File: src/rtl/loader_wr_queue_pkg.sv
// Shared types and constants for the ROM-download write path.
package nes_loader_pkg;

    localparam int LOADER_AW = 22;

    typedef enum logic {
        IDLE  = 1'b0,
        ISSUE = 1'b1
    } wrq_state_t;

endpackage

File: src/rtl/loader_wr_queue_if.sv
// Loader-side strobe inputs and SDRAM-side write outputs of the write queue.
interface loader_wr_queue_if
    import nes_loader_pkg::*;
#(
    parameter int AW = LOADER_AW
);
    logic          in_valid;
    logic [AW-1:0] in_addr;
    logic [7:0]    in_data;
    logic          out_we;
    logic [AW-1:0] out_addr;
    logic [7:0]    out_data;

    modport master (
        output in_valid, in_addr, in_data,
        input  out_we, out_addr, out_data
    );

    modport slave (
        input  in_valid, in_addr, in_data,
        output out_we, out_addr, out_data
    );
endinterface

File: src/rtl/loader_wrq_fifo.sv
// Plain synchronous FIFO with push/pop strobes; pointers carry one extra wrap bit.
module loader_wrq_fifo #(
    parameter int DEPTH = 8,
    parameter int W     = 30,
    localparam int IW   = $clog2(DEPTH),
    localparam int PW   = IW + 1
) (
    input  logic          clk,
    input  logic          reset,
    input  logic          push,
    input  logic [W-1:0]  wdata,
    input  logic          pop,
    output logic [W-1:0]  rdata,
    output logic [PW-1:0] count
);
    logic [PW-1:0] wp_q, wp_d;
    logic [PW-1:0] rp_q, rp_d;
    logic [W-1:0]  mem_q [DEPTH];
    logic [W-1:0]  mem_d [DEPTH];

    always_comb begin
        wp_d  = wp_q;
        rp_d  = rp_q;
        mem_d = mem_q;
        if (push) begin
            mem_d[wp_q[IW-1:0]] = wdata;
            wp_d                = wp_q + PW'(1);
        end
        if (pop) begin
            rp_d = rp_q + PW'(1);
        end
    end

    always_ff @(posedge clk) begin
        if (reset) begin
            wp_q <= '0;
            rp_q <= '0;
        end else begin
            wp_q <= wp_d;
            rp_q <= rp_d;
        end
    end

    // Storage needs no reset: only slots between the pointers are ever read.
    always_ff @(posedge clk) begin
        mem_q <= mem_d;
    end

    assign rdata = mem_q[rp_q[IW-1:0]];
    assign count = wp_q - rp_q;

endmodule

File: src/rtl/loader_wr_queue.sv
// Queues loader byte writes and replays each for one NES CE period from the CPU slot.
// Optional LOADER_WRQ_STATS_EN adds wr_count / wr_sum download-verification outputs.
module loader_wr_queue
    import nes_loader_pkg::*;
#(
    parameter int DEPTH = 8,
    parameter int AW    = LOADER_AW
) (
    input  logic               clk,
    input  logic               reset,
    loader_wr_queue_if.slave   bus,
    input  logic               slot,
    output logic               empty,
    output logic               full,
    output logic               overflow
`ifdef LOADER_WRQ_STATS_EN
    ,
    output logic [23:0]        wr_count,
    output logic [15:0]        wr_sum
`endif
);
    localparam int            PW      = $clog2(DEPTH) + 1;
    localparam logic [PW-1:0] DEPTH_C = PW'(DEPTH);

    logic [PW-1:0] count;
    logic [AW+7:0] head;
    logic          push;
    logic          pop;

    wrq_state_t    state_q, state_d;
    logic          out_we_q, out_we_d;
    logic [AW-1:0] out_addr_q, out_addr_d;
    logic [7:0]    out_data_q, out_data_d;
    logic          overflow_q, overflow_d;

    // Pop uses the registered count, so a strobe arriving in the slot cycle waits.
    assign pop  = slot && (count != '0);
    assign push = bus.in_valid && ((count < DEPTH_C) || pop);

    loader_wrq_fifo #(
        .DEPTH (DEPTH),
        .W     (AW + 8)
    ) u_fifo (
        .clk   (clk),
        .reset (reset),
        .push  (push),
        .wdata ({bus.in_addr, bus.in_data}),
        .pop   (pop),
        .rdata (head),
        .count (count)
    );

    always_comb begin
        state_d    = state_q;
        out_we_d   = out_we_q;
        out_addr_d = out_addr_q;
        out_data_d = out_data_q;
        overflow_d = overflow_q | (bus.in_valid & ~push);
        case (state_q)
            IDLE: begin
                out_we_d = 1'b0;
                if (pop) begin
                    state_d    = ISSUE;
                    out_we_d   = 1'b1;
                    out_addr_d = head[AW+7:8];
                    out_data_d = head[7:0];
                end
            end
            ISSUE: begin
                if (slot) begin
                    if (pop) begin
                        out_we_d   = 1'b1;
                        out_addr_d = head[AW+7:8];
                        out_data_d = head[7:0];
                    end else begin
                        state_d  = IDLE;
                        out_we_d = 1'b0;
                    end
                end
            end
            default: begin
                state_d  = IDLE;
                out_we_d = 1'b0;
            end
        endcase
    end

    always_ff @(posedge clk) begin
        if (reset) begin
            state_q    <= IDLE;
            out_we_q   <= 1'b0;
            out_addr_q <= '0;
            out_data_q <= '0;
            overflow_q <= 1'b0;
        end else begin
            state_q    <= state_d;
            out_we_q   <= out_we_d;
            out_addr_q <= out_addr_d;
            out_data_q <= out_data_d;
            overflow_q <= overflow_d;
        end
    end

    assign bus.out_we   = out_we_q;
    assign bus.out_addr = out_addr_q;
    assign bus.out_data = out_data_q;
    assign empty        = (count == '0) && (state_q == IDLE);
    assign full         = (count == DEPTH_C);
    assign overflow     = overflow_q;

`ifdef LOADER_WRQ_STATS_EN
    logic [23:0] wr_count_q, wr_count_d;
    logic [15:0] wr_sum_q, wr_sum_d;

    always_comb begin
        wr_count_d = wr_count_q;
        wr_sum_d   = wr_sum_q;
        if (pop) begin
            wr_count_d = wr_count_q + 24'd1;
            wr_sum_d   = wr_sum_q + {8'h00, head[7:0]};
        end
    end

    always_ff @(posedge clk) begin
        if (reset) begin
            wr_count_q <= '0;
            wr_sum_q   <= '0;
        end else begin
            wr_count_q <= wr_count_d;
            wr_sum_q   <= wr_sum_d;
        end
    end

    assign wr_count = wr_count_q;
    assign wr_sum   = wr_sum_q;
`endif

endmodule

File: src/flat_wrapper.sv
// flat-port wrapper written by rule: the top's interface ports become plain ports
module loader_wr_queue_flat import nes_loader_pkg::*;
#(
    parameter int DEPTH = 8,
    parameter int AW    = LOADER_AW
)
  (clk, reset, slot, empty, full, overflow, bus_in_valid, bus_in_addr, bus_in_data, bus_out_we, bus_out_addr, bus_out_data);
  loader_wr_queue_if #(.AW(AW)) bus_i ();
  input  logic clk;
  input  logic reset;
  input  logic slot;
  output logic empty;
  output logic full;
  output logic overflow;
  input wire logic [$bits(bus_i.in_valid)-1:0] bus_in_valid;
  input wire logic [$bits(bus_i.in_addr)-1:0] bus_in_addr;
  input wire logic [$bits(bus_i.in_data)-1:0] bus_in_data;
  output wire logic [$bits(bus_i.out_we)-1:0] bus_out_we;
  output wire logic [$bits(bus_i.out_addr)-1:0] bus_out_addr;
  output wire logic [$bits(bus_i.out_data)-1:0] bus_out_data;
  assign bus_i.in_valid = bus_in_valid;
  assign bus_i.in_addr = bus_in_addr;
  assign bus_i.in_data = bus_in_data;
  assign bus_out_we = bus_i.out_we;
  assign bus_out_addr = bus_i.out_addr;
  assign bus_out_data = bus_i.out_data;
  loader_wr_queue #(.DEPTH(DEPTH), .AW(AW)) u_core (.clk(clk), .reset(reset), .bus(bus_i), .slot(slot), .empty(empty), .full(full), .overflow(overflow));
endmodule
File: config.mk
export PLATFORM = asap7
export DESIGN_NAME = loader_wr_queue_flat
export DESIGN_NICKNAME = d
export VERILOG_FILES = /design/src/rtl/loader_wr_queue_pkg.sv /design/src/rtl/loader_wr_queue_if.sv /design/src/rtl/loader_wrq_fifo.sv /design/src/rtl/loader_wr_queue.sv /design/src/flat_wrapper.sv
export SDC_FILE = /design/constraint.sdc
export NUM_CORES = 1
export LEC_CHECK = 0
export BUFFER_PORTS_ARGS = -buffer_cell BUFx2_ASAP7_75t_R
export CAP_MARGIN = 20
export CORE_MARGIN = 2
export CORE_UTILIZATION = 45
export CORNER = WC
export CTS_BUF_LIST = BUFx4_ASAP7_75t_R BUFx8_ASAP7_75t_R
export DETAILED_ROUTE_END_ITERATION = 8
export GPL_TIMING_DRIVEN = 0
export PLACE_DENSITY = 0.63
export SYNTH_ARGS = -nofsm -noshare
export SYNTH_HDL_FRONTEND = slang
export SYNTH_SLANG_ARGS = --single-unit
File: constraint.sdc
# times in ps, capacitances in fF
create_clock -name clk -period 640 [get_ports clk]
set_clock_uncertainty 5 [all_clocks]
set_input_delay 128 -clock clk [delete_from_list [all_inputs] [get_ports clk]]
set_output_delay 128 -clock clk [all_outputs]
set_load 0.5 [all_outputs]
== After elaboration in Yosys (flattened, before gate mapping) ==
Index checks and enable logic that the tools add are counted.
Storage, ports and cells
  bits in registers: 281
  bits of input ports: 34
  output and inout port bits: 34
Cells by class
  bitwise gates (word level): 6
  equal/unequal tests: 2
  muxes and demuxes: 17
  add/sub/neg operators: 3
  $lt $le $gt $ge: 4
  reductions and logical operators: 7
Operator list (number)
  $bwmux 240: 1
  $bmux 30 s3: 1
  $demux 30 s3: 1
  $mux 30: 3
  $mux 22: 2
  $pmux 22 s2: 1
  $mux 8: 2
  $pmux 8 s2: 1
  $add 4x1->4 const B: 2
  $ge 4x4->1 const B: 2
  $not 3->4: 2
  $eq 4x4->1 const B: 1
  $logic_and 1x1->1: 4
  $logic_not 4->1: 1
  $lt 4x1->1 const B: 1
  $lt 4x4->1 const B: 1
  $pmux 1 s2: 2
  $reduce_bool 4->1: 1
  $sub 4x4->4: 1
  $mux 1: 3
  $ne 2x2->1 const B: 1
  $not 1->1: 2
  $and 1x1->1: 1
  $logic_or 1x1->1: 1
  $or 1x1->1: 1

== Logic depth before layout (Yosys ltp) ==
Gate-level depths: netlist (run 1).
  word-level depth: 8
  mapped depth: 9
  depth with buffers taken out: 6

== Cells and area by module ==
From an unflattened synthesis (run 1), not the netlist that was laid out.
Unflattened totals
  cell total of the unflattened synthesis: 1490
  area, all modules: 193.404 um2
By module, submodules not included
  loader_wrq_fifo: cells an instance 1304, seq. area each 72.317 um2, instances 1, area an instance 169.376 um2
  loader_wr_queue: cells an instance 186, seq. area each 9.623 um2, instances 1, area an instance 24.028 um2

== Least setup slack after synthesis (run 1) ==
OpenSTA, ideal clock, no wires.
  kind: reg-to-reg
  start point: register u_core.u_fifo.rp_q[0]
  end point: register u_core.u_fifo.mem_q[180] in the netlist's numbering
  path slack: 170.4 ps
  arrival: 436.4 ps
  buffers on the path: 2
  stages on the path, launching flop included: 9
  path through: DFFHQNx1 -> INVx2 -> AO222x2 -> AND5x2 -> OR5x1 -> BUFx6f -> BUFx12f -> NAND2x1 -> OA21x2
Between the ends
  cells in the longest elaborated chain, start to end: 5
RTL lines
  start: declaration: RTL line loader_wrq_fifo.sv:17  | logic [PW-1:0] rp_q, rp_d;
  start signal: assignment: RTL line loader_wrq_fifo.sv:40  | rp_q <= rp_d;
  $sub 4x4->4 *: RTL line loader_wrq_fifo.sv:50  | assign count = wp_q - rp_q;
  parallel branches: the longest is 2 deep, another holds $lt 4x4->1
  $logic_or 1x1->1 *: RTL line loader_wr_queue.sv:38  | assign push = bus.in_valid && ((count < DEPTH_C) || pop);
  $logic_and 1x1->1 *: RTL line loader_wr_queue.sv:38
  end signal: assignment: RTL line loader_wrq_fifo.sv:46  | mem_q <= mem_d;
  end: declaration: RTL line loader_wrq_fifo.sv:18  | logic [W-1:0] mem_q [DEPTH];
Every way passes the cells marked *.
A chain may end at the register's enable or synchronous reset.

== Final worst setup path (run 1) ==
  start point: register u_core.u_fifo.rp_q[0]
  end point: output port empty
Between the ends
  cells in the longest elaborated chain, start to end: 3
RTL lines
  $sub 4x4->4: RTL line loader_wrq_fifo.sv:50
  $logic_not 4->1: RTL line loader_wr_queue.sv:107  | assign empty = (count == '0) && (state_q == IDLE);
  $logic_and 1x1->1: RTL line loader_wr_queue.sv:107
  end: declaration: RTL line flat_wrapper.sv:12  | output logic empty;
No other way between the ends.

==> results of run 1 <==
[layout make-up]
type / count / area share [%]
multi-input cells: 933 / 43.55
clock inverters: 3 / 0.09795
repair buffers: 67 / 2.344
clock buffers: 56 / 4.107
well taps: 150 / 2.099
plain buffers: 120 / 5.016
flip-flops and latches: 281 / 39.32
inverters: 164 / 3.463
[metal layers]
metal  global-route usage (%)  up-vias  routed length (um)
M2                      21.35     7381                1923
M4                      2.147       90                 380
M6                          0        0                   1
M3                      17.24      699                2129
M5                      1.774        4                 100
M7                          0        -                   0
M1                          -     5156                   -
[power by group]
| part | internal, uW | switching [uW] | total, uW |
|---|---|---|---|
| combinational | 203 | 146 | 350 |
| clock | 198 | 144 | 342 |
| sequential | 570 | 55.3 | 626 |
| total | 971 | 345 | 1320 |
[flip-flops by register name (all words and copies together) (netlist names)]
name and count:
u_core.bus.out_addr 22, u_core.bus.out_data 8, u_core.bus.out_we 1, u_core.overflow 1, u_core.state_q 1, u_core.u_fifo.mem_q 240
u_core.u_fifo.rp_q 4, u_core.u_fifo.wp_q 4
[worst max-delay path, cell delays in order, from the launching register on]
cell and delay [ps]:
DFFHQNx1 91, BUFx2 66, XOR2x2 57, OR4x1 72, NOR2x1 20, BUFx2 29
[cell usage in the layout, fill, tap and decap left out, types with 2 or more instances in the layout]
cell | synthesis | layout
NAND2x1 | 308 | 308
DFFHQNx1 | 281 | 281
OA21x2 | 216 | 216
INVx1 | 161 | 161
BUFx2 | 91 | 158
OA211x2 | 121 | 121
OR3x1 | 95 | 95
AND3x1 | 64 | 64
BUFx8 | 0 | 39
AND2x2 | 36 | 36
AO21x1 | 32 | 32
OAI21x1 | 31 | 31
BUFx3 | 18 | 18
BUFx4 | 0 | 17
BUFx12f | 6 | 6
OR4x1 | 6 | 6
NOR2x1 | 5 | 5
XOR2x2 | 4 | 4
INVx2 | 3 | 4
XNOR2x2 | 3 | 3
BUFx6f | 3 | 3
NOR3x1 | 3 | 3
BUFx4f | 2 | 2
OR5x1 | 2 | 2
INVx3 | 0 | 2
[final timing paths]
kind	endpoint	start	cells past startpoint
worst max-delay path	empty	u_core.u_fifo.rp_q[0]$_SDFFE_PP0P_	5
worst min-delay path	u_core.bus.out_we$_SDFFE_PP0P_	slot	3
worst min register to register	u_core.u_fifo.mem_q[211]$_DFFE_PP_	u_core.u_fifo.mem_q[211]$_DFFE_PP_	1
worst max register to register	u_core.bus.out_addr[10]$_SDFFE_PP0P_	u_core.u_fifo.rp_q[0]$_SDFFE_PP0P_	7
[stage by stage]
stage	utilization, %	area [um2]	hold WS [ps]
floorplan	-	190.4	72.51
detailed placement	48.15	199.6	74.72
global placement	48.15	199.6	74.00
CTS	50.27	208.3	0.2497
global route	50.28	208.4	17.00
finish	50.28	208.4	26.27
[cell families (layout without fill, tap and decap cells)]
group           after synthesis  after routing  share of synthesized area [%]
compound gates              405            405                          22.85
xor+xnor                      7              7                         0.5897
buf+inv                     284            410                          9.282
flops                       281            281                          43.04
simple gates                521            521                          24.24
==> key figures, run 1 <==
STA
  • Endpoints failing hold: 0
  • Unrepaired setup endpoints after global routing: no
  • Slew @ Worst Pin: between 100 and 150 ps
  • Slew Limit Headroom: 54.90%
  • Fin crit period: 611.4 ps
  • Finish-stage setup viols: 0
  • Sum of negative setup slack: 0 ps
  • Final worst-path cycle share: 95.53%
  • Final WS setup: between 20 and 30 ps
  • Slew Viols, Final: 0
  • F_max: approximately 1600 MHz

Critical path
  • Startpoint types: register
  • Worst R2R Setup Slack: between 100 and 150 ps
  • Worst-path maximum fanout: 10
  • Setup crit end kind: output pin
  • Critical Path AT: between 400 and 500 ps
  • Data required, critical path: between 500 and 600 ps
  • WS Path Type: reg -> out

Floorplan
  • Die Span X: 24.57 um
  • FP Rows: between 70 and 80
  • Initial core utilization: approximately 46%
  • Io pins: 68
  • Die Area: about 600 um2
  • Core outline area: ~410 um2
  • Chip height: 24.57 um

Cells and area
  • Final Non-Filler Cells: roughly 1800
  • Area occupied by multi-input gates: between 90 and 100 um2
  • # diodes: 0
  • Nets: 1637
  • Layout overhead on the synthesized area: 9.466%
  • Storage element area: about 82 um2
  • Share of layout cells above drive strength 1: 39.10%
  • Fillers: ~2300

GRT
  • Grt ovf: 0
  • Gr usage total: a little under 9%
  • First-pass GRT wire length: between 6000 and 7000 um
  • Number of global-route vias before repair: between 10000 and 15000
  • Largest net degree at the start of global routing: 11

Place
  • RD Place Congestion: between 0.5 and 0.6
  • Pre-CTS WS: slightly below 100 ps
  • Placed cell count: between 1500 and 2000
  • I/O Buffers: 66
  • Dpl hpwl: 3144 um

Synth
  • Most area-consuming cells after synthesis: DFFHQNx1 (43%), NAND2x1 (14%), OA21x2 (12%)
  • Post-synth top area share: ~43%
  • Mapped Nets: approximately 1500
  • Synthesized instance count: between 1000 and 1500
  • #FFs+latches synth: between 200 and 300
  • Async SR Flop Fraction: 0%
  • Top-count cell post-synth: NAND2x1
  • Top_reg_cell synth: DFFHQNx1
  • Distinct cells, synth: 29
  • Synth area leader: DFFHQNx1
  • Synthesized area: roughly 190 um2
  • Syn Area/Cell: 0.1271 um2
  • Yosys Warn Count: 1
  • Post-synth top cells: NAND2x1 (308), DFFHQNx1 (281), OA21x2 (216), INVx1 (161), OA211x2 (121)
  • Seq/Total Area, Yosys: a little over two fifths

Clock tree
  • CTS max path bufs: 3
  • Clock Latency Late Sink: 146 ps
  • TritonCTS clock tree: built
  • Num CTS Buffers: 36
  • Clock transition at the registers of the reported paths: approximately 22 ps
  • Post-CTS setup buffers: 0
  • Post-CTS sizing: 0
  • Hold-fix buffers, CTS: 0
  • Root buf cell: BUFx4
  • Clk sinks: ~280
  • H-Tree Depth: 2

Outcome
  • Outcome: complete, no violations

Run
  • Max cap viols: 0

Pwr
  • Peak supply drop: 1.840 mV
  • Cell Pwr Density: about 6300 nW/um2
  • Lkg Pwr: roughly 2.7 uW
  • Pwr Total: about 1300 uW

Route
  • DR iter-0 viols: between 200 and 250
  • Vias per cell: approximately 7.5
  • Vias: 13330
  • Antenna Nets Post-Route: 0
  • # DRC: 0
  • WL/cell: 2.556 um
  • Drt total wl: about 4500 um
  • Drt first pass iters: 4

Hold path
  • Hold Path Class: in -> reg
Power figures use the tool's default switching activity.
==> run 2: changes to the inputs <==
Settings changed: CELL_PAD_IN_SITES_DETAIL_PLACEMENT set to 2, CELL_PAD_IN_SITES_GLOBAL_PLACEMENT set to 2, CORE_UTILIZATION 45 to 42, PLACE_DENSITY 0.63 to 0.82.
==> run 2 against run 1 <==
Clock power grew 5%. Combinational power grew 1%. Die area grew 6.0%. Critical endpoint unchanged.
==> key figures, run 2 (synthesis gave the netlist of run 1 again) <==
Clock tree
  • Clock transition at the registers of the reported paths: 21 ps (about the same)
  • Num CTS Buffers: 38 (+5.6%)
  • Clk sinks: 281 (unchanged)
  • CTS max path bufs: 3 (unchanged)
  • Post-CTS sizing: 0 (unchanged)
  • TritonCTS clock tree: built
  • Root buf cell: BUFx4
  • H-Tree Depth: 2 (unchanged)
  • Hold-fix buffers, CTS: 0 (unchanged)
  • Clock Latency Late Sink: 146 ps (about the same)
  • Post-CTS setup buffers: 0 (unchanged)

Critical path
  • Worst-path maximum fanout: 10 (unchanged)
  • WS Path Type: reg -> out
  • Startpoint types: register
  • Critical Path AT: 476 ps (-3 ps)
  • Data required, critical path: 507 ps (about the same)
  • Setup crit end kind: output pin

Pwr
  • Lkg Pwr: 2.696 uW (+0.42%)
  • Cell Pwr Density: 6407 nW/um2 (+1.3%)
  • Peak supply drop: 2.502 mV (+36%)

Cells and area
  • # diodes: 0 (unchanged)
  • Largest register FFs: 240 (unchanged)
  • Fillers: 2921 (+29%)
  • Layout overhead on the synthesized area: 9.941%
  • Most frequent cells in the layout: NAND2x1 (308), DFFHQNx1 (281), OA21x2 (216), INVx1 (161), BUFx2 (158)
  • Nets: 1639 (+0.12%)
  • Largest register by flop count: u_core.u_fifo.mem_q
  • Final Cell Area: 209.3 um2 (+0.43%)
  • Share of layout cells above drive strength 1: 39.40% (+0.30 points)
  • Most common cell after layout, fill and taps aside: NAND2x1

Route
  • Antenna Nets Post-Route: 0 (unchanged)
  • Vias per cell: 7.513 (about the same)
  • WL/cell: 2.787 um (+9.0%)
  • Drt first pass iters: 4 (unchanged)
  • Vias: 13434 (+0.78%)
  • DR iter-0 viols: 269 (+11%)
  • # DRC: 0 (unchanged)
  • Drt total wl: 4984 um (+9.9%)

Place
  • I/O Buffers: 66 (unchanged)
  • Dpl hpwl: 3570 um (+14%)
  • RD Place Congestion: 0.5656 (-2.4%)
  • Dpl cell area: 199.7 um2 (about the same)

Floorplan
  • Chip height: 25.29 um (+2.9%)
  • Io pins: 68 (unchanged)
  • Die Span X: 25.29 um (+2.9%)
  • Core outline area: 446.9 um2 (+7.8%)
  • FP Rows: 78 (+4.0%)
  • Die Area: 639.6 um2 (+6.0%)
  • Initial core utilization: 42.59% (-3.3 points)

STA
  • Slew Viols, Final: 0 (unchanged)
  • Final worst-path cycle share: 95.08% (-0.44 points)
  • Slew Limit Headroom: 50.32% (-4.6 points)
  • F_max: 1643 MHz (+0.46%)
  • Unrepaired setup endpoints after global routing: no
  • Fin crit period: 608.5 ps (-2.821 ps)
  • Finish-stage setup viols: 0 (unchanged)
  • Slew @ Worst Pin: 159.0 ps (+14.66 ps)
  • Endpoints failing hold: 0 (unchanged)
  • Sum of negative setup slack: 0 ps (unchanged)

GRT
  • Number of global-route vias before repair: 13070 (+10%)
  • First-pass GRT wire length: 7431 um (+10%)
  • Largest net degree at the start of global routing: 11 (unchanged)
  • Gr usage total: 9.148% (+0.40 points)
  • Grt ovf: 0 (unchanged)

Hold path
  • Hold Path Class: in -> reg

Outcome
  • Outcome: complete, no violations

Run
  • Max cap viols: 0 (unchanged)
-- run 2: cell count changes in the layout (fill, tap and decap cells not counted) --
| cell | delta |
|---|---|
| BUFx4 | +6 |
| INVx2 | +2 |
-- run 2: per-layer routing --
metal	vias up	wire, um	GRT usage [%]
M1	5166	-	-
M2	7681	2147	21.43
M3	495	2413	19.00
M4	92	324	2.355
M5	0	98	1.451
M6	0	0	0
M7	-	0	0
-- run 2: critical path: stages (launching register included) --
cell      delay (ps)
DFFHQNx1          90
BUFx2             64
XOR2x2            57
OR4x1             71
NOR2x1            20
BUFx2             29
-- run 2: metrics by stage --
| stage | utilization, % | hold slack (ps) | power, uW | setup WS [ps] | instances |
|---|---|---|---|---|---|
| after global routing | 46.83 | 16.28 | 1384 | 7.711 | 1788 |
| after detailed placement | 44.69 | 74.85 | 994.1 | 88.97 | 1720 |
| final | 46.83 | 24.47 | 1341 | 31.46 | 1788 |
| after floorplan | - | 72.51 | 931.1 | 170.4 | 1498 |
| after global placement | 44.69 | 74.12 | 986.7 | 94.04 | 1720 |
| after CTS | 46.81 | 3.346 | 1347 | 21.99 | 1787 |
-- run 2: layout make-up --
type                       instances  area, um2  share of cell area (%)
buffer                           120      10.45                   4.995
clock buffer                      62      9.171                   4.382
clock inverter                     5     0.3208                  0.1533
inverter                         164      7.217                   3.448
multi-input combinational        933      90.76                   43.36
sequential                       281      81.94                   39.15
tap                              156      4.549                   2.173
timing repair buffer              67      4.884                   2.334
-- run 2: final timing paths --
path / startpoint / end / slack [ps] / depth (start not counted)
max: u_core.u_fifo.rp_q[0]$_SDFFE_PP0P_ / empty / 31 / 5
min: slot / u_core.bus.out_we$_SDFFE_PP0P_ / 24 / 3
max reg2reg: u_core.u_fifo.rp_q[0]$_SDFFE_PP0P_ / u_core.bus.out_addr[12]$_SDFFE_PP0P_ / 95 / 7
min reg2reg: u_core.u_fifo.mem_q[220]$_DFFE_PP_ / u_core.u_fifo.mem_q[220]$_DFFE_PP_ / 74 / 1
-- run 2: where the power goes --
| group | internal [uW] | switching, uW | total [uW] |
|---|---|---|---|
| clock | 212 | 148 | 360 |
| combinational | 203 | 150 | 354 |
| sequential | 570 | 56.6 | 627 |
| total | 984 | 354 | 1340 |
==> run 3: changes to the inputs <==
Settings changed: GPL_TIMING_DRIVEN 0 to unset.
==> run 3 against run 2 <==
Register-to-register slack got worse by 47 ps. Sequential power barely moved. First-iteration DRC count fell by 13%. Worst hold slack improved by 1.6 ps. Setup slack improved by 2.2 ps. Via count fell by 3.5%. Die area did not move. Critical path depth fell by 1. Non-clock buffer count fell by 81. Maximum frequency rose by 0.37%. Largest power group unchanged.
==> key figures, run 3 (synthesis gave the netlist of run 1 again) <==
Clock tree
  • Post-CTS setup buffers: 0 (unchanged)
  • Clock transition at the registers of the reported paths: 23 ps (+2 ps)
  • Clock Latency Late Sink: 148 ps (+2 ps)
  • H-Tree Depth: 2 (unchanged)
  • Clk sinks: 281 (unchanged)
  • CTS max path bufs: 3 (unchanged)
  • TritonCTS clock tree: built
  • Root buf cell: BUFx4
  • Num CTS Buffers: 38 (unchanged)
  • Post-CTS sizing: 0 (unchanged)

Floorplan
  • Die Area: 639.6 um2 (unchanged)
  • Initial core utilization: 42.59% (unchanged)
  • FP Rows: 78 (unchanged)
  • Io pins: 68 (unchanged)
  • Chip height: 25.29 um (unchanged)
  • Core outline area: 446.9 um2 (unchanged)
  • Die Span X: 25.29 um (unchanged)

Critical path
  • Delay-heaviest family, CP: flip-flops
  • CP Buf/Inv Count: 1 (-1)
  • Setup crit end kind: output pin
  • Delay of the slowest critical-path stage: 145 ps (+54 ps)
  • Crit path max-delay cell type: DFFHQNx3
  • Startpoint types: register
  • Cells along the critical path: XOR2x2, OR4x1, NOR2x1, BUFx2
  • Data required, critical path: 507 ps (about the same)
  • Critical Path AT: 473 ps (-2 ps)
  • Worst-path maximum fanout: 14 (+4)
  • WS Path Type: reg -> out

Place
  • Dpl hpwl: 2715 um (-24%)
  • I/O Buffers: 67 (+1.5%)
  • RD Place Congestion: 0.5379 (-4.9%)

GRT
  • First-pass GRT wire length: 6790 um (-8.6%)
  • Gr usage total: 8.172% (-0.98 points)
  • Number of global-route vias before repair: 12492 (-4.4%)
  • Largest net degree at the start of global routing: 90 (+79)
  • Grt ovf: 0 (unchanged)

Cells and area
  • Largest register by flop count: u_core.u_fifo.mem_q
  • Nets: 1558 (-4.9%)
  • Layout overhead on the synthesized area: 6.388%
  • Storage element area: 82.03 um2 (+0.11%)
  • Fillers: 2809 (-3.8%)
  • Area occupied by multi-input gates: 90.76 um2 (unchanged)
  • Most common cell after layout, fill and taps aside: NAND2x1
  • Most frequent cells in the layout: NAND2x1 (308), DFFHQNx1 (277), OA21x2 (216), INVx1 (159), OA211x2 (121)
  • Share of layout cells above drive strength 1: 36.54% (-2.9 points)
  • # diodes: 0 (unchanged)
  • Largest register FFs: 240 (unchanged)

Route
  • Vias per cell: 7.602 (+1.2%)
  • Drt total wl: 4436 um (-11%)
  • WL/cell: 2.602 um (-6.7%)
  • Vias: 12961 (-3.5%)
  • Antenna Nets Post-Route: 0 (unchanged)
  • Drt first pass iters: 4 (unchanged)
  • # DRC: 0 (unchanged)
  • DR iter-0 viols: 234 (-13%)

STA
  • Fin crit period: 606.3 ps (-2.246 ps)
  • Endpoints failing hold: 0 (unchanged)
  • Unrepaired setup endpoints after global routing: no
  • Sum of negative setup slack: 0 ps (unchanged)
  • F_max: 1649 MHz (+0.37%)
  • Final worst-path cycle share: 94.73% (-0.35 points)
  • Slew @ Worst Pin: 294.7 ps (+135.7 ps)
  • Slew Viols, Final: 0 (unchanged)
  • Finish-stage setup viols: 0 (unchanged)
  • Slew Limit Headroom: 7.908% (-42 points)

Run
  • Max cap viols: 0 (unchanged)

Pwr
  • Cell Pwr Density: 6540 nW/um2 (+2.1%)
  • Pwr Total: 1325 uW (-1.2%)
  • Peak supply drop: 2.420 mV (-3.3%)
  • Lkg Pwr: 2.545 uW (-5.6%)

Hold path
  • Hold Path Class: in -> reg

Outcome
  • Outcome: complete, no violations
[run 3: cell types whose count changed in the layout (fill, tap and decap cells not counted), sizes merged]
cell,previous run,this run
INV,169,168
BUF,249,166
CKINVDC,0,1
[run 3: metal layers]
layer,track usage (%),routed length (um)
M2,19.33,1893
M3,16.69,2143
M4,1.901,298
M5,1.691,100
M6,0,0
M7,0,0
[run 3: per-stage QoR]
step | area (um2) | util (%) | setup WS, ps | cells | hold WS, ps
after global placement | 192.9 | 43.15 | 65.82 | 1639 | 74.06
after floorplan | 190.4 | - | 170.4 | 1498 | 72.51
after detailed placement | 192.9 | 43.15 | 55.74 | 1639 | 74.86
after CTS | 202.5 | 45.30 | 24.46 | 1704 | 4.222
after global routing | 202.5 | 45.32 | 9.387 | 1705 | 12.21
final | 202.5 | 45.32 | 33.71 | 1705 | 26.11
[run 3: final timing paths]
kind / slack (ps) / startpoint / to / cells after the start
max reg2reg: 48 / u_core.u_fifo.wp_q[2]$_SDFFE_PP0P_ / u_core.u_fifo.mem_q[228]$_DFFE_PP_ / 8
min reg2reg: 74 / u_core.u_fifo.mem_q[234]$_DFFE_PP_ / u_core.u_fifo.mem_q[234]$_DFFE_PP_ / 1
min: 26 / slot / u_core.bus.out_we$_SDFFE_PP0P_ / 3
max: 34 / u_core.u_fifo.rp_q[1]$_SDFFE_PP0P_ / empty / 4
[run 3: where the power goes]
part	internal (uW)	total, uW	leakage (uW)	switching (uW)
Combinational	197	337	1.52	138
Clock	209	359	0.170	151
Sequential	570	629	0.859	57.9
Total	976	1320	2.54	346
[run 3: layout make-up]
type                       count  area share, %
clock buffer                  60          4.427
clock inverter                 5         0.3096
inverter                     164          3.578
multi-input combinational    933          44.81
sequential                   281          40.50
tap                          156          2.246
timing repair buffer         106          4.125
[run 3: worst register-to-register path, stage by stage (launching register included)]
cell	delay, ps
DFFHQNx3	126
BUFx3	110
NAND2x1	74
NOR2x1	33
INVx1	22
NOR3x1	30
BUFx5	91
NAND2x1	64
OAI21x1	22
[run 3: what timing repair did]
item / 4_1_cts / 5_1_grt
hold buffers: 0 / 1
endpoints found under the setup margin: 0 / 0
endpoints found under the hold margin: 0 / 1
